File: config.mk
export PLATFORM = asap7
export DESIGN_NAME = mult_div_seq_flat
export DESIGN_NICKNAME = d
export VERILOG_FILES = /design/src/rtl/mult_div_seq_if.sv /design/src/rtl/mult_div_seq.sv /design/src/flat_wrapper.sv
export SDC_FILE = /design/constraint.sdc
export NUM_CORES = 1
export LEC_CHECK = 0
export ABC_AREA = 1
export BUFFER_PORTS_ARGS = -buffer_cell BUFx2_ASAP7_75t_R
export CORE_MARGIN = 1.2
export CORE_UTILIZATION = 56
export CORNER = BC
export DETAILED_ROUTE_END_ITERATION = 12
export GPL_TIMING_DRIVEN = 0
export MAX_ROUTING_LAYER = M5
export PLACE_DENSITY = 0.76
export SLEW_MARGIN = 20
export SYNTH_ARGS = -nofsm -noshare
export SYNTH_HDL_FRONTEND = slang
export SYNTH_SLANG_ARGS = --single-unit
File: constraint.sdc
# times in ps, capacitances in fF
create_clock -name clk -period 710 [get_ports clk]
set_input_delay 142 -clock clk [delete_from_list [all_inputs] [get_ports clk]]
set_output_delay 142 -clock clk [all_outputs]
set_load 2 [all_outputs]
File: src/rtl/mult_div_seq_if.sv
//------------------------------------------------------------------------------
// Module  : mult_div_seq_if
// Brief   : Command/result bundle between the control unit and mult_div_seq.
// Revision: 1.0 - initial release
//------------------------------------------------------------------------------
`default_nettype none

interface mult_div_seq_if #(
  parameter int WIDTH = 32
);
  logic [WIDTH-1:0] a_in;
  logic [WIDTH-1:0] b_in;
  logic [1:0]       div_mult_ctrl;
  logic [WIDTH-1:0] hi_out;
  logic [WIDTH-1:0] lo_out;
  logic             busy;
  logic             done;
  logic             div_zero;

  modport master (
    output a_in, b_in, div_mult_ctrl,
    input  hi_out, lo_out, busy, done, div_zero
  );

  modport slave (
    input  a_in, b_in, div_mult_ctrl,
    output hi_out, lo_out, busy, done, div_zero
  );
endinterface

`default_nettype wire

File: src/rtl/mult_div_seq.sv
//------------------------------------------------------------------------------
// Module  : mult_div_seq
// Brief   : Iterative signed multiply (radix-2 Booth) / divide (restoring) unit.
// Revision: 1.0 - initial release
//------------------------------------------------------------------------------
`default_nettype none

module mult_div_seq #(
  parameter int WIDTH = 32,
  parameter int CNT_W = 6
) (
  input  logic                 clk,
  input  logic                 reset,
  mult_div_seq_if.slave        bus
);

  localparam logic [1:0]       c_IDLE     = 2'd0;
  localparam logic [1:0]       c_MULT_RUN = 2'd1;
  localparam logic [1:0]       c_DIV_RUN  = 2'd2;
  localparam logic [1:0]       c_FINISH   = 2'd3;
  localparam logic [1:0]       c_CMD_IDLE = 2'b00;
  localparam logic [1:0]       c_CMD_MULT = 2'b01;
  localparam logic [1:0]       c_CMD_DIV  = 2'b10;
  localparam logic [CNT_W-1:0] c_LAST     = CNT_W'(WIDTH - 1);

  logic [1:0]       state_q, state_d;
  logic             armed_q, armed_d;
  logic [CNT_W-1:0] cnt_q;
  logic [WIDTH:0]   ph_q;      // Booth P_hi (sign-extended) / division remainder
  logic [WIDTH-1:0] pl_q;      // Booth P_lo (multiplier) / dividend-quotient
  logic             qm1_q;
  logic [WIDTH-1:0] opnd_q;    // multiplicand / |divisor|
  logic             op_div_q;
  logic             sign_a_q;
  logic             sign_b_q;
  logic [WIDTH-1:0] hi_q;
  logic [WIDTH-1:0] lo_q;
  logic             done_q;
  logic             div_zero_q;

  logic             w_cmd_mult;
  logic             w_cmd_div;
  logic             w_accept;
  logic             w_busy;
  logic             w_last;
  logic             w_b_zero;
  logic [WIDTH-1:0] w_abs_a;
  logic [WIDTH-1:0] w_abs_b;
  logic [WIDTH:0]   w_mcand_ext;
  logic [WIDTH:0]   w_booth_sum;
  logic [WIDTH:0]   w_div_shift;
  logic [WIDTH:0]   w_div_trial;
  logic [WIDTH-1:0] w_quo;
  logic [WIDTH-1:0] w_rem;

  // State register
  always_ff @(posedge clk) begin
    if (reset) begin
      state_q <= c_IDLE;
      armed_q <= 1'b1;
    end else begin
      state_q <= state_d;
      armed_q <= armed_d;
    end
  end

  // Next-state logic
  always_comb begin
    state_d = state_q;
    armed_d = armed_q;
    if (bus.div_mult_ctrl == c_CMD_IDLE) begin
      armed_d = 1'b1;
    end else if (w_accept) begin
      armed_d = 1'b0;
    end
    case (state_q)
      c_IDLE: begin
        if (w_accept && w_cmd_mult) begin
          state_d = c_MULT_RUN;
        end else if (w_accept && w_cmd_div && !w_b_zero) begin
          state_d = c_DIV_RUN;
        end
      end
      c_MULT_RUN,
      c_DIV_RUN: begin
        if (w_last) begin
          state_d = c_FINISH;
        end
      end
      c_FINISH: state_d = c_IDLE;
      default:  state_d = c_IDLE;
    endcase
  end

  // Output / control decode
  always_comb begin
    w_cmd_mult = (bus.div_mult_ctrl == c_CMD_MULT);
    w_cmd_div  = (bus.div_mult_ctrl == c_CMD_DIV);
    w_accept   = (state_q == c_IDLE) && armed_q && (w_cmd_mult || w_cmd_div);
    w_busy     = (state_q == c_MULT_RUN) || (state_q == c_DIV_RUN);
    w_last     = w_busy && (cnt_q == c_LAST);
  end

  always_comb begin
    w_b_zero    = (bus.b_in == '0);
    w_abs_a     = bus.a_in[WIDTH-1] ? -bus.a_in : bus.a_in;
    w_abs_b     = bus.b_in[WIDTH-1] ? -bus.b_in : bus.b_in;
    w_mcand_ext = {opnd_q[WIDTH-1], opnd_q};
    case ({pl_q[0], qm1_q})
      2'b01:   w_booth_sum = ph_q + w_mcand_ext;
      2'b10:   w_booth_sum = ph_q - w_mcand_ext;
      default: w_booth_sum = ph_q;
    endcase
    w_div_shift = {ph_q[WIDTH-1:0], pl_q[WIDTH-1]};
    w_div_trial = w_div_shift - {1'b0, opnd_q};
    // Quotient truncates toward zero; remainder follows the dividend's sign.
    w_quo = (sign_a_q ^ sign_b_q) ? -pl_q : pl_q;
    w_rem = sign_a_q ? -ph_q[WIDTH-1:0] : ph_q[WIDTH-1:0];
  end

  // Datapath
  always_ff @(posedge clk) begin
    if (reset) begin
      cnt_q      <= '0;
      ph_q       <= '0;
      pl_q       <= '0;
      qm1_q      <= 1'b0;
      opnd_q     <= '0;
      op_div_q   <= 1'b0;
      sign_a_q   <= 1'b0;
      sign_b_q   <= 1'b0;
      hi_q       <= '0;
      lo_q       <= '0;
      done_q     <= 1'b0;
      div_zero_q <= 1'b0;
    end else begin
      done_q     <= 1'b0;
      div_zero_q <= 1'b0;
      if (w_accept) begin
        cnt_q    <= '0;
        qm1_q    <= 1'b0;
        ph_q     <= '0;
        sign_a_q <= bus.a_in[WIDTH-1];
        sign_b_q <= bus.b_in[WIDTH-1];
        op_div_q <= w_cmd_div;
        if (w_cmd_mult) begin
          pl_q   <= bus.b_in;
          opnd_q <= bus.a_in;
        end else begin
          pl_q       <= w_abs_a;
          opnd_q     <= w_abs_b;
          div_zero_q <= w_b_zero;
        end
      end else if (state_q == c_MULT_RUN) begin
        ph_q  <= {w_booth_sum[WIDTH], w_booth_sum[WIDTH:1]};
        pl_q  <= {w_booth_sum[0], pl_q[WIDTH-1:1]};
        qm1_q <= pl_q[0];
        cnt_q <= cnt_q + CNT_W'(1);
      end else if (state_q == c_DIV_RUN) begin
        ph_q  <= w_div_trial[WIDTH] ? w_div_shift : w_div_trial;
        pl_q  <= {pl_q[WIDTH-2:0], ~w_div_trial[WIDTH]};
        cnt_q <= cnt_q + CNT_W'(1);
      end else if (state_q == c_FINISH) begin
        hi_q   <= op_div_q ? w_rem : ph_q[WIDTH-1:0];
        lo_q   <= op_div_q ? w_quo : pl_q;
        done_q <= 1'b1;
      end
    end
  end

  assign bus.hi_out   = hi_q;
  assign bus.lo_out   = lo_q;
  assign bus.busy     = w_busy;
  assign bus.done     = done_q;
  assign bus.div_zero = div_zero_q;

endmodule

`default_nettype wire
File: src/flat_wrapper.sv
// flat-port wrapper written by rule: the top's interface ports become plain ports
module mult_div_seq_flat 
#(
  parameter int WIDTH = 32,
  parameter int CNT_W = 6
)
  (clk, reset, bus_a_in, bus_b_in, bus_div_mult_ctrl, bus_hi_out, bus_lo_out, bus_busy, bus_done, bus_div_zero);
  mult_div_seq_if #(.WIDTH(WIDTH)) bus_i ();
  input  logic clk;
  input  logic reset;
  input wire logic [$bits(bus_i.a_in)-1:0] bus_a_in;
  input wire logic [$bits(bus_i.b_in)-1:0] bus_b_in;
  input wire logic [$bits(bus_i.div_mult_ctrl)-1:0] bus_div_mult_ctrl;
  output wire logic [$bits(bus_i.hi_out)-1:0] bus_hi_out;
  output wire logic [$bits(bus_i.lo_out)-1:0] bus_lo_out;
  output wire logic [$bits(bus_i.busy)-1:0] bus_busy;
  output wire logic [$bits(bus_i.done)-1:0] bus_done;
  output wire logic [$bits(bus_i.div_zero)-1:0] bus_div_zero;
  assign bus_i.a_in = bus_a_in;
  assign bus_i.b_in = bus_b_in;
  assign bus_i.div_mult_ctrl = bus_div_mult_ctrl;
  assign bus_hi_out = bus_i.hi_out;
  assign bus_lo_out = bus_i.lo_out;
  assign bus_busy = bus_i.busy;
  assign bus_done = bus_i.done;
  assign bus_div_zero = bus_i.div_zero;
  mult_div_seq #(.WIDTH(WIDTH), .CNT_W(CNT_W)) u_core (.clk(clk), .reset(reset), .bus(bus_i));
endmodule
File: asap7_excerpts/config.mk
# Some lines of asap7/config.mk
# A value set with ?= is a default, which the design's own settings replace.
export DONT_USE_CELLS          = *x1p*_ASAP7* *xp*_ASAP7*
export DONT_USE_CELLS          += SDF* ICG*
export IO_PLACER_H             ?= M4
export IO_PLACER_V             ?= M5
export MIN_ROUTING_LAYER       ?= M2
export MIN_CLK_ROUTING_LAYER   ?= M4
export MAX_ROUTING_LAYER       ?= M7
File: asap7_excerpts/tech.lef
# Some lines of asap7/lef/asap7_tech_1x_201209.lef
LAYER M1
  TYPE ROUTING ;
  DIRECTION VERTICAL ;
  PITCH 0.036 ;
  WIDTH 0.018 ;
END M1
LAYER M2
  TYPE ROUTING ;
  DIRECTION HORIZONTAL ;
  WIDTH 0.018 ;
  PITCH 0.045 0.036 ;
END M2
LAYER M3
  TYPE ROUTING ;
  DIRECTION VERTICAL ;
  PITCH 0.036 ;
  WIDTH 0.018 ;
END M3
LAYER M4
  TYPE ROUTING ;
  DIRECTION HORIZONTAL ;
  PITCH 0.048 ;
  WIDTH 0.024 ;
END M4
LAYER M5
  TYPE ROUTING ;
  DIRECTION VERTICAL ;
  PITCH 0.048 ;
  WIDTH 0.024 ;
END M5
LAYER M6
  TYPE ROUTING ;
  DIRECTION HORIZONTAL ;
  PITCH 0.064 ;
  WIDTH 0.032 ;
END M6
LAYER M7
  TYPE ROUTING ;
  DIRECTION VERTICAL ;
  PITCH 0.064 ;
  WIDTH 0.032 ;
  TYPE ROUTING ;
  DIRECTION VERTICAL ;
END M7
# Some lines of asap7/lef/asap7sc7p5t_28_R_1x_220121a.lef
SITE asap7sc7p5t
  CLASS CORE ;
  SIZE 0.054 BY 0.270 ;
END asap7sc7p5t
File: asap7_excerpts/setRC.tcl
# Some lines of asap7/setRC.tcl
# Resistance in kohm and capacitance in fF, per um of wire. Final timing uses extracted values instead.
set_layer_rc -layer M2 -resistance 4.62311E-02 -capacitance 1.84542E-01
set_layer_rc -layer M3 -resistance 3.63251E-02 -capacitance 1.53955E-01
set_layer_rc -layer M4 -resistance 2.03083E-02 -capacitance 1.89434E-01
set_layer_rc -layer M5 -resistance 1.93005E-02 -capacitance 1.71593E-01
set_layer_rc -layer M6 -resistance 1.18619E-02 -capacitance 1.76146E-01
set_layer_rc -layer M7 -resistance 1.25311E-02 -capacitance 1.47030E-01
set_wire_rc -signal -resistance 3.23151E-02 -capacitance 1.73323E-01
set_wire_rc -clock -resistance 5.13971E-02 -capacitance 1.44549E-01
File: asap7_excerpts/cells.lib
/* Excerpt of the cell library that the flow read, with its values unchanged. Cells: for some kinds
   of gate, the type with the most total area after synthesis of the first run. It also covers part
   of the worst setup path after layout of the first run. Some of that path's arcs have their delay
   table, in full. Further tables are examples, with their first few index points only. Units and
   nominal conditions, the same in each file, are given once. Other cells, attributes and tables are
   omitted. */
/* asap7/lib/NLDM/asap7sc7p5t_AO_RVT_FF_nldm_211120.lib.gz */
library (asap7sc7p5t_AO_RVT_FF_nldm_211120) {
  delay_model : table_lookup;
  capacitive_load_unit (1,ff);
  leakage_power_unit : "1pW";
  time_unit : "1ps";
  voltage_unit : "1V";
  nom_temperature : 0;
  nom_voltage : 0.77;
  operating_conditions (PVT_0P77V_0C) {
    process : 1;
    temperature : 0;
    voltage : 0.77;
  }
  cell (AO21x1_ASAP7_75t_R) {
    area : 0.08748;
    leakage_power () {
      value : 82.0151;
    }
    pin (Y) {
      direction : output;
      function : "(A1 * A2) + (B)";
    }
    pin (A1) {
      direction : input;
      capacitance : 0.620008;
    }
    pin (A2) {
      direction : input;
      capacitance : 0.634173;
    }
    pin (B) {
      direction : input;
      capacitance : 0.634463;
    }
  }
}
/* asap7/lib/NLDM/asap7sc7p5t_INVBUF_RVT_FF_nldm_220122.lib.gz */
library (asap7sc7p5t_INVBUF_RVT_FF_nldm_211120) {
  lu_table_template (delay_template_7x7_x1) {
    variable_1 : input_net_transition;
    variable_2 : total_output_net_capacitance;
  }
  cell (INVx1_ASAP7_75t_R) {
    area : 0.04374;
    pin (Y) {
      direction : output;
      function : "!A";
      timing () {
        related_pin : "A";
        timing_sense : negative_unate;
        timing_type : combinational;
        cell_rise (delay_template_7x7_x1) {
          index_1 ("5, 10, 20, 40, 80, 160, 320");
          index_2 ("0.72, 1.44, 2.88, 5.76, 11.52, 23.04, 46.08");
          values ( \
            "5.14806, 7.10554, 10.9386, 18.4988, 33.611, 63.8098, 124.057", \
            "6.61307, 8.77241, 12.5882, 20.1878, 35.2695, 65.3812, 125.717", \
            "8.68634, 11.5546, 16.0743, 23.6779, 38.7117, 68.7532, 129.057", \
            "11.5826, 15.3862, 21.4407, 30.6086, 45.8807, 76.0423, 136.01", \
            "15.5679, 20.7902, 28.861, 41.2033, 59.6935, 89.9615, 149.886", \
            "21.3729, 28.3053, 39.0587, 55.8996, 80.5968, 117.616, 178.899", \
            "30.1036, 39.2435, 53.6985, 75.924, 109.691, 159.007, 233.942" \
          );
        }
      }
    }
    pin (A) {
      direction : input;
      capacitance : 0.683716;
    }
  }
}
/* asap7/lib/NLDM/asap7sc7p5t_SIMPLE_RVT_FF_nldm_211120.lib.gz */
library (asap7sc7p5t_SIMPLE_RVT_FF_nldm_250407) {
  lu_table_template (delay_template_7x7) {
    variable_1 : input_net_transition;
    variable_2 : total_output_net_capacitance;
  }
  cell (NOR2x1_ASAP7_75t_R) {
    area : 0.08748;
    cell_leakage_power : 45.8729;
    leakage_power () {
      value : 45.8729;
    }
    pin (Y) {
      direction : output;
      function : "(!A * !B)";
      timing () {
        related_pin : "A";
        timing_sense : negative_unate;
        timing_type : combinational;
        cell_fall (delay_template_7x7) {
          index_1 ("5, 10, 20, 40, 80, 160, 320");
          index_2 ("0.72, 1.44, 2.88, 5.76, 11.52, 23.04, 46.08");
          values ( \
            "6.96654, 8.75091, 12.1944, 18.948, 32.341, 59.0431, 112.399", \
            "8.47459, 10.2766, 13.7406, 20.5226, 33.9263, 60.629, 113.963", \
            "10.7685, 13.0528, 16.8839, 23.7075, 37.1277, 63.8568, 117.242", \
            "13.8616, 16.8677, 21.8466, 29.9675, 43.6113, 70.3589, 123.718", \
            "18.0619, 21.9238, 28.4973, 39.1519, 55.9191, 83.3349, 136.721", \
            "23.8376, 28.8276, 37.3514, 51.4132, 73.4674, 107.691, 162.808", \
            "31.9482, 38.4618, 49.5851, 67.7862, 96.8577, 141.957, 211.3" \
          );
        }
      }
    }
    pin (A) {
      direction : input;
      capacitance : 1.08944;
    }
    pin (B) {
      direction : input;
      capacitance : 1.10419;
    }
  }
  cell (XOR2x2_ASAP7_75t_R) {
    area : 0.16038;
    cell_leakage_power : 157.72;
    leakage_power () {
      value : 157.72;
    }
    pin (Y) {
      direction : output;
      function : "(A * !B) + (!A * B)";
    }
    pin (A) {
      direction : input;
      capacitance : 0.995826;
    }
    pin (B) {
      direction : input;
      capacitance : 1.08174;
    }
  }
}
/* asap7/lib/NLDM/asap7sc7p5t_SEQ_RVT_FF_nldm_220123.lib */
library (asap7sc7p5t_SEQ_RVT_FF_nldm_220123) {
  power_lut_template (passive_power_template_7x1) {
    variable_1 : input_transition_time;
  }
  cell (DFFHQNx1_ASAP7_75t_R) {
    area : 0.2916;
    leakage_power () {
      value : 150.698;
    }
    pin (QN) {
      direction : output;
      function : "IQN";
    }
    pin (CLK) {
      direction : input;
      capacitance : 0.52201;
      internal_power () {
        when : "(!D * !QN)";
        fall_power (passive_power_template_7x1) {
          index_1 ("5, 10");
          values ( \
            "0.729938, 0.724046" \
          );
        }
      }
    }
    pin (D) {
      direction : input;
      capacitance : 0.62135;
    }
    ff (IQN,IQNN) {
      clocked_on : "CLK";
      next_state : "!D";
    }
  }
}
-- Use of the excerpt's cells after synthesis of the first run
- cells by type (library cell ; count ; area of all instances (um^2)):
    DFFHQNx1 ; 176 ; 51.322
    AO21x1 ; 353 ; 30.880
    XOR2x2 ; 149 ; 23.897
    NOR2x1 ; 239 ; 20.908
    INVx1 ; 308 ; 13.472
    other types (40) ; 1285 ; 137.489
    total ; 2510 ; 277.968

-- Worst setup path after layout of the first run, arc by arc
Loads are pin plus wire capacitance. Wire resistance can move a delay away from a plain table lookup.
- kind: register -> output
- launch clock arrival: 63.4 ps
- arcs (library cell ; pins ; edge in and out ; wire delay to the input (ps) ; input transition (ps) ; output load (fF) ; cell delay (ps) ; output arrival (ps)):
    DFFHQNx1 ; CLK->QN ; rise->rise ; 0.0 ; 12.6 ; 5.76 ; 53.7 ; 117.1
    INVx1 ; A->Y ; rise->fall ; 0.3 ; 42.9 ; 4.56 ; 23.8 ; 141.3
    NOR2x1 ; B->Y ; fall->rise ; 0.2 ; 33.3 ; 13.77 ; 46.3 ; 187.8
    NOR2x1 ; A->Y ; rise->fall ; 1.1 ; 89.8 ; 11.72 ; 55.9 ; 244.8
    INVx1 ; A->Y ; fall->rise ; 1.7 ; 80.4 ; 3.72 ; 32.3 ; 278.9
    BUFx2 ; A->Y ; rise->rise ; 0.1 ; 41.7 ; 11.16 ; 33.1 ; 312.1
    BUFx2 ; A->Y ; rise->rise ; 3.9 ; 40.9 ; 2.17 ; 22.0 ; 338.0
- data arrival time: 338.3 ps
- data required time: 568.0 ps
- path slack: 229.7 ps

==> summary.md, run 1 <==
| Metric | Value |
|---|---|
| Status | complete, no violations |
| Worst reg2reg path depth | 21 |
| Die Y | around 25 um |
| DRC errors left | 0 |
| CTS Buf Count | 17 |
| First-pass GRT wire length | 11.3 mm |
| Post-synthesis instance area | between 200 and 300 um^2 |
| I/O Buffers | 131 |
| Req. time, crit path | 568 ps |
| Slew Limit Fails | 0 |
| Post_cts resized | 0 |
| FF-to-FF Start | u_core.pl_q[0] |
| Fin nets | 2732 |
| Yosys top cell by area | DFFHQNx1 |
| Die width | 24.7 um |
| Worst Setup End Kind | output pin |
| CTS tree | built |
| Worst-path clk slew | 13 ps |
| Leakage | 209 nW |
| Setup Fix Bufs, Post-CTS | 0 |
| Startpoint Class | register |
| Vias in the first global route | a little over 20000 |
| Layout cell share with drive strength beyond 1 | 33.8% |
| Distinct cell type count after synthesis | 45 |
| Die area | 609 um^2 |
| Worst-skew pair later-pin latency | 64 ps |
| Detail Placement HPWL | 6.34 mm |
| Largest net degree at the start of global routing | 17 |
| First DRT Iteration DRCs | slightly above 400 |
| Layout area overhead | 8.37% |
| Final Critical Period | 480 ps |
| Unrepaired setup endpoints after global routing | false |
| Critical path type | register to output pin |
| Most frequent cells in the layout | 353 x AO21x1, 308 x INVx1, 259 x BUFx2 |
| Power Density | 17500 nW/um^2 |
| Data arrival, critical path | 338 ps |
| Synth Area per Inst | 0.111 um^2 |
| CTS sink cnt | 176 |
| All-Layer GR Usage | 19.5% |
| Detail Route Antenna Nets | 0 |
| Post-CTS Hold Fix Bufs | 0 |
| Total length of routed wires | 7.71 mm |
| Slew @ Worst Pin | 91.4 ps |
| WHS Endpoint | u_core.bus.lo_out[31] |
| Type of the most critical hold path | register to register |
| Yosys reg bits | 176 |
| Area of the core | 485 um^2 |
| Diodes inserted | 0 |
| Worst Min Path Start | u_core.pl_q[31] |
| Worst hold path depth | 2 |
| Wire length on M4 | 989 um |
| Slew margin rel. | 71.4% |
| Syn_nets | 2582 |
| Drt wl/cell | 2.72 um |
| Final hold slack | 44.9 ps |
| MaxCap Viol Count | 0 |
| Most common cell after layout, fill and taps aside | AO21x1 |
| TNS Setup | 0 ps |
| Max Clock Freq | 2080 MHz |
| Initial Utilization | 57.3% |
| RR Endpoint | u_core.ph_q[30] |
| Final GP Congestion | 0.739 |
| CTS root buf | BUFx8 |
| Final Hold Viols | 0 |
| Area contributors post-synth | DFFHQNx1 18%, AO21x1 11%, XOR2x2 8.6%, AOI21x1 7.7%, NOR2x1 7.5% |
| CTS max path bufs | 2 |
| M3 WL | approximately 3.7 mm |
| Row count | 81 |
| Final period util | 67.6% |
| IO Count | 135 |
| Wl on M2 | 2.81 mm |
| Crit-path max FO | 10 |
| Vias per cell | 8.09 |
| Via Count | 22900 |
| Final setup fails | 0 |
| Synthesis Warnings | 1 |
| Post-synthesis cell count | between 2000 and 3000 |
| Post-layout power | 5.26 mW |
| Sequential share of the synthesized area | between 10% and 20% |
| Worst vdd rail ir drop | 6500 uV |
| Grt ovf | 0 |
| Reg2Reg Setup Slack | 258 ps |
| Cell area after layout | approximately 300 um^2 |
| CTS HTree Levels | 4 |
| Clock skew | approximately 6.5 ps |
| Area post-placement | 292 um^2 |
| Synth top area share | 18.5% |
| Drt first pass iters | 6 |
==> Yosys cell counts (all sizes together) <==
master and number:
FA 4, AND5 1, AOI221 25, DFFHQN 176, OAI21 152, OA21 193, AO32 16, NOR3 9
INV 324, AND2 119, AND3 62, OA31 1, AO221 3, OA22 1, AO21 354, BUF 151
NAND2 217, AO22 6, NOR2 258, NAND3 13, OR2 6, OR3 3, OR5 3, OR4 8
XOR2 152, AND4 19, AOI22 2, XNOR2 40, MAJ 7, OAI22 1, AOI21 183, AOI211 1
==> flip-flops by register name, indices dropped and copies added (netlist names) <==
| name | cells |
|---|---|
| u_core.ph_q | 33 |
| u_core.bus.lo_out | 32 |
| u_core.cnt_q | 6 |
| u_core.sign_b_q | 1 |
| u_core.pl_q | 32 |
| u_core.qm1_q | 1 |
| u_core.opnd_q | 32 |
| u_core.armed_q | 1 |
| u_core.op_div_q | 1 |
| u_core.bus.done | 1 |
| u_core.bus.div_zero | 1 |
| u_core.sign_a_q | 1 |
| u_core.bus.hi_out | 32 |
| u_core.state_q | 2 |
==> worst max-delay path: stages, from the launching register on <==
cell,delay (ps)
DFFHQNx1,54
INVx1,24
NOR2x1,46
NOR2x1,56
INVx1,32
BUFx2,33
BUFx2,22
==> cells by family after synthesis <==
group	share of synthesized area [%]
AOI/OAI and AO/OA	35.6
and+or+nand+nor	24.6
buffers and inverters	9.61
xor gates and xnor gates	11.1
DFF	18.5
adders and majority gates	0.624
==> layout make-up <==
type	count	area [um^2]
clock inverter	8	1.91
sequential	176	51.3
clock buffer	24	7.09
buffer	151	12.1
multi-input combinational	1859	200
fill	2708	184
inverter	324	14.6
tap	162	4.72
timing repair buffer	131	9.55
==> routing by layer <==
layer  vias to the layer above  share of wire (%)  global-route usage [%]
M7                           -                  0                       -
M6                           0                  0                       -
M5                           0                2.8                    3.34
M4                         203                 13                    4.73
M3                        1691                 48                    30.1
M2                       12500                 36                    34.6
M1                        8551                  -                       -
==> worst max path at each step <==
stage                           end  slack [ps]              start  depth (start not counted)
detailed placement  u_core.pl_q[23]         268        bus_a_in[1]                         15
floorplan           u_core.pl_q[23]         306        bus_a_in[2]                         14
global route               bus_busy         224  u_core.state_q[0]                          6
global placement    u_core.pl_q[23]         274        bus_a_in[1]                         15
CTS                        bus_busy         235  u_core.state_q[0]                          6
finish                     bus_busy         230  u_core.state_q[0]                          6
==> per-stage QoR <==
step | std cells | utilization, % | setup WS (ps)
2_1_floorplan | 2510 | - | 306
3_3_place_gp | 2803 | 60.2 | 274
3_5_place_dp | 2803 | 60.2 | 268
4_1_cts | 2835 | 62.1 | 235
5_1_grt | 2835 | 62.1 | 224
6_report | 2835 | 62.1 | 230
==> power by group <==
part           leakage, nW  switching, mW  internal, mW
Sequential            28.7         0.0913         0.567
Clock                 7.79          0.185         0.295
Combinational          173           2.36          1.77
Power figures use the tool's default switching activity.
==> inputs of run 2 (changes only) <==
--- a/config.mk
+++ b/config.mk
@@ -13,7 +13,7 @@
 export DETAILED_ROUTE_END_ITERATION = 12
 export GPL_TIMING_DRIVEN = 0
 export MAX_ROUTING_LAYER = M5
-export PLACE_DENSITY = 0.76
+export PLACE_DENSITY = 0.79
 export SLEW_MARGIN = 20
 export SYNTH_ARGS = -nofsm -noshare
 export SYNTH_HDL_FRONTEND = slang
==> constraint.sdc (replaced) <==
# times in ps, capacitances in fF
create_clock -name clk -period 420 [get_ports clk]
set_input_delay 84 -clock clk [delete_from_list [all_inputs] [get_ports clk]]
set_output_delay 84 -clock clk [all_outputs]
set_load 2 [all_outputs]
==> summary.md, run 2 (synthesized netlist as in run 1, its figures left out) <==
| Metric | Value |
|---|---|
| Die area | 609 um^2 |
| Worst-skew pair later-pin latency | roughly 64 ps |
| Final Critical Period | 406 ps |
| Wire length on M4 | 1.02 mm |
| CTS tree | built |
| Wl on M2 | 2.71 mm |
| Layout area overhead | 7.98% |
| MaxCap Viol Count | 0 |
| Data arrival, critical path | 454 ps |
| Final setup fails | 0 |
| Max Clock Freq | 2470 MHz |
| Die Y | 24.7 um |
| I/O Buffers | about 130 |
| Final Hold Viols | 0 |
| Row count | between 80 and 90 |
| CTS max path bufs | 2 |
| Vias per cell | 8.07 |
| Critical path type | register to register |
| Startpoint Class | register |
| Req. time, crit path | 469 ps |
| TNS Setup | 0 ps |
| Detail Placement HPWL | between 6 and 7 mm |
| CTS root buf | BUFx8 |
| Biggest register | u_core.ph_q |
| Crit-path cells | INVx4 > NAND2x2 > BUFx6f > BUFx6f > NAND2x1 > XOR2x2 > FAx1 > INVx1 > FAx1 > AOI21x1 > OAI21x1 > OAI21x1 > NAND2x1 > NOR2x1 > OAI21x1 > NAND2x2 > AND2x2 > OAI21x1 > NAND2x1 > AOI21x1 > AOI21x1 |
| First DRT Iteration DRCs | 390 |
| Unrepaired setup endpoints after global routing | false |
| Fin nets | 2734 |
| Crit-path max FO | 10 |
| Most common cell after layout, fill and taps aside | AO21x1 |
| Layout cell share with drive strength beyond 1 | 33.9% |
| Crit path top cell by count | OAI21x1 |
| CP max stage delay | 49 ps |
| Die width | around 25 um |
| IO Count | 135 |
| Placed cell count | 2803 |
| CTS HTree Levels | 4 |
| Leakage | 209 nW |
| Drt wl/cell | 2.70 um |
| Grt ovf | 0 |
| Place WS | -14.6 ps |
| Post-CTS Hold Fix Bufs | 0 |
| Slowest CP cell | DFFHQNx2 |
| Worst-path clk slew | ~12 ps |
| Clock skew | 6.33 ps |
| Final GP Congestion | 0.735 |
| Initial Utilization | 57.3% |
| Status | complete, no violations |
| Diodes inserted | 0 |
| Slew @ Worst Pin | 101 ps |
| Slew Limit Fails | 0 |
| First-pass GRT wire length | 11.3 mm |
| Post-layout power | 8.86 mW |
| Largest register FFs | 33 |
| Type of the most critical hold path | register to register |
| Detail Route Antenna Nets | 0 |
| M3 WL | 3.68 mm |
| CTS Buf Count | 17 |
| Setup ws final | roughly 14 ps |
| CP bufs+invs | 4 |
| Critical path's top delay family | simple AND/OR/NAND/NOR gates |
| CTS sink cnt | approximately 180 |
| Final period util | 96.6% |
| All-Layer GR Usage | 19.4% |
| Largest net degree at the start of global routing | 17 |
| Worst vdd rail ir drop | 10900 uV |
| Via Count | 22900 |
| Total length of routed wires | 7.66 mm |
| Slew margin rel. | 68.4% |
| Worst Setup End Kind | register |
| Area of the core | 485 um^2 |
| Power Density | between 20000 and 30000 nW/um^2 |
| Drt first pass iters | 4 |
| Most frequent cells in the layout | 353 x AO21x1, 307 x INVx1, 262 x BUFx2 |
| Final cell count without fillers | 2837 |
| DRC errors left | 0 |
| Vias in the first global route | 20400 |
==> run 2: changes by cell type in the layout (fill, tap and decap cells not counted), sizes merged <==
cell | before | now
BUF | 306 | 307
CKINVDC | 5 | 1
INV | 327 | 332
==> run 2: path summary, 6_finish.rpt <==
| check | from | depth (start not counted) | to | slack, ps |
|---|---|---|---|---|
| max | u_core.pl_q[0] | 21 | u_core.ph_q[30] | 14 |
| min | u_core.cnt_q[4] | 2 | u_core.cnt_q[4] | 46 |
| max reg2reg | u_core.pl_q[0] | 21 | u_core.ph_q[30] | 14 |
| min reg2reg | u_core.cnt_q[4] | 2 | u_core.cnt_q[4] | 46 |
==> run 2: metrics by stage <==
stage	hold slack, ps	util [%]	area [um^2]
after global placement	45.0	60.2	292
after detailed placement	45.0	60.2	292
after CTS	45.4	61.8	300
after global routing	44.0	61.8	300
after floorplan	43.7	-	278
final	45.7	61.8	300
==> run 2: worst register-to-register path, stage by stage, from the launching register on <==
cell and delay (ps):
DFFHQNx2 49, INVx4 14, NAND2x2 9, BUFx6f 20, BUFx6f 22, NAND2x1 12
XOR2x2 29, FAx1 17, INVx1 20, FAx1 24, AOI21x1 19, OAI21x1 16
OAI21x1 22, NAND2x1 13, NOR2x1 16, OAI21x1 12, NAND2x2 17, AND2x2 21
OAI21x1 8, NAND2x1 14, AOI21x1 9, AOI21x1 9
==> run 2: area by class of cell <==
cell class,instances,area (um^2)
Fill cell,2676,185
Buffer,151,12.1
Timing Repair Buffer,133,9.72
Clock inverter,9,1.02
Inverter,324,14.6
Clock buffer,23,6.63
Multi-Input combinational cell,1859,200
Sequential cell,176,51.3
Tap cell,162,4.72
==> run 2: metal layers <==
layer  vias up  GRT usage (%)  part of all wire, %
M7           -              -                    0
M6           0              -                    0
M5           0           3.39                  3.2
M4         227           4.88                   13
M3        1785           30.2                   48
M2       12300           34.0                   35
M1        8554              -                    -
==> run 2: power breakdown <==
part / total [mW] / internal, mW / switching (mW)
Sequential: 1.11 / 0.960 / 0.152
Clock: 0.770 / 0.467 / 0.303
Combinational: 6.98 / 2.99 / 3.99
Total: 8.86 / 4.41 / 4.45
==> run 2: what timing repair did <==
| item | 4_1_cts | 5_1_grt |
|---|---|---|
| endpoints found under the setup margin | 11 | 2 |
| pin swaps | 1 | 0 |
| setup buffers | 2 | 0 |
| resized for setup | 1 | 2 |
==> inputs of run 3 (changes only) <==
==> constraint.sdc (replaced) <==
# times in ps, capacitances in fF
create_clock -name clk -period 420 [get_ports clk]
set_input_delay 21 -clock clk [delete_from_list [all_inputs] [get_ports clk]]
set_output_delay 21 -clock clk [all_outputs]
set_load 2 [all_outputs]
==> summary.md, run 3 (synthesized netlist as in run 1, its figures left out) <==
| Metric | Value |
|---|---|
| Place WS | -14.6 ps |
| CTS tree | built |
| Worst Setup End Kind | register |
| Slew margin rel. | between 70% and 80% |
| Die Y | 24.7 um |
| Unrepaired setup endpoints after global routing | false |
| Final GP Congestion | 0.735 |
| Worst-skew pair later-pin latency | 64 ps |
| Biggest register | u_core.ph_q |
| Final period util | between 90 and 100% |
| Fillers | 2666 |
| Critical path type | register to register |
| Leakage | between 200 and 250 nW |
| Final setup fails | 0 |
| Worst vdd rail ir drop | roughly 11000 uV |
| First DRT Iteration DRCs | 400 |
| Req. time, crit path | 468 ps |
| CTS Buf Count | 17 |
| First-pass GRT wire length | 11.5 mm |
| Via Count | approximately 23000 |
| Type of the most critical hold path | input port to register |
| Final hold slack | around 3.2 ps |
| Most frequent cells in the layout | 353 x AO21x1, 349 x BUFx2, 307 x INVx1 |
| TNS Setup | 0 ps |
| Wire length on M4 | between 1 and 1.5 mm |
| Clock skew | 6.83 ps |
| Drt wl/cell | 2.67 um |
| Largest net degree at the start of global routing | 17 |
| DRC errors left | 0 |
| Max Clock Freq | 2460 MHz |
| Die width | 24.7 um |
| Crit-path max FO | 10 |
| Power Density | 29100 nW/um^2 |
| Placed cell count | 2803 |
| Largest register FFs | 33 |
| Detail Route Antenna Nets | 0 |
| Slew @ Worst Pin | roughly 94 ps |
| Startpoint Class | register |
| Data arrival, critical path | around 450 ps |
| Vias per cell | 7.99 |
| M3 WL | 3.80 mm |
| Drt first pass iters | 4 |
| I/O Buffers | 131 |
| Wl on M2 | around 2.7 mm |
| MaxCap Viol Count | 0 |
| Diodes inserted | 0 |
| Fin nets | 2821 |
| Area of the multi-input gates | roughly 200 um^2 |
| Worst-path clk slew | 11 ps |
| Final cell count without fillers | 2924 |
| CTS HTree Levels | 4 |
| Area of the core | between 400 and 500 um^2 |
| Layout cell share with drive strength beyond 1 | between 30 and 40% |
| Final core utilization | 63.1% |
| Total length of routed wires | 7.81 mm |
| Detail Placement HPWL | 6.33 mm |
| Slew Limit Fails | 0 |
| Grt ovf | 0 |
| Area post-placement | about 290 um^2 |
| Setup ws final | 13.7 ps |
| Cell area after layout | between 300 and 400 um^2 |
| Final Critical Period | 406 ps |
| Layout area overhead | 10.2% |
| Die area | 609 um^2 |
| IO Count | around 140 |
| CTS sink cnt | 176 |
| Most common cell after layout, fill and taps aside | AO21x1 |
| CTS root buf | BUFx8 |
| All-Layer GR Usage | roughly a fifth |
| Initial Utilization | 57.3% |
| Post-layout power | about 9 mW |
| Vias in the first global route | 20900 |
| Status | complete, no violations |
| Row count | 81 |
| CTS max path bufs | 2 |
| Final Hold Viols | 0 |
| Seq. cell area | 51.3 um^2 |
-- run 3: cell types whose count changed in the layout (fill, tap and decap cells not counted) --
cell / previous run / this run
NOR2x1: 238 / 239
NOR2x2: 20 / 19
BUFx2: 262 / 349
-- run 3: critical path, stage by stage (launching register included) --
cell,delay [ps]
DFFHQNx2,49
INVx4,13
NAND2x2,9
BUFx6f,20
BUFx6f,21
NAND2x1,11
XOR2x2,29
FAx1,17
INVx1,20
FAx1,24
AOI21x1,19
OAI21x1,16
OAI21x1,21
NAND2x1,12
NOR2x1,16
OAI21x1,12
NAND2x2,17
AND2x2,18
OAI21x1,8
NAND2x1,14
AOI21x1,9
AOI21x1,9
-- run 3: metal layers --
| layer | vias up | share of wire, % | track usage, % |
|---|---|---|---|
| M4 | 203 | 14 | 4.95 |
| M2 | 12600 | 35 | 34.3 |
| M6 | 0 | 0 | - |
| M5 | 0 | 2.8 | 3.20 |
| M1 | 8728 | - | - |
| M7 | - | 0 | - |
| M3 | 1849 | 49 | 31.2 |
-- run 3: worst paths after layout --
path	from	end	slack, ps	depth (start not counted)
worst max-delay path	u_core.pl_q[0]	u_core.ph_q[30]	14	21
worst min-delay path	bus_a_in[6]	u_core.opnd_q[6]	3	4
worst min register to register	u_core.cnt_q[4]	u_core.cnt_q[4]	46	2
worst max register to register	u_core.pl_q[0]	u_core.ph_q[30]	14	21
-- run 3: cell type report --
| cell class | count | share of cell area [%] |
|---|---|---|
| Inverter | 324 | 4.77 |
| Multi-Input combinational cell | 1859 | 65.2 |
| Buffer | 151 | 3.95 |
| Clock inverter | 9 | 0.333 |
| Clock buffer | 23 | 2.16 |
| Sequential cell | 176 | 16.8 |
| Tap cell | 162 | 1.54 |
| Timing Repair Buffer | 220 | 5.24 |
-- run 3: what timing repair did --
action                                  in CTS  in global routing
endpoints found under the setup margin      11                  1
pin swaps                                    1                  0
gates cloned                                 0                  0
endpoints found under the hold margin       53                  2
setup buffers                                2                  0
hold buffers                                85                  2
gates resized for setup                      1                  1
-- run 3: power by group --
part           internal [mW]  switching (mW)  total, mW  leakage [nW]
combinational           3.01            4.01       7.02           177
sequential             0.960           0.152       1.11          28.8
clock                  0.467           0.302      0.769          7.26
total                   4.44            4.46       8.90           213
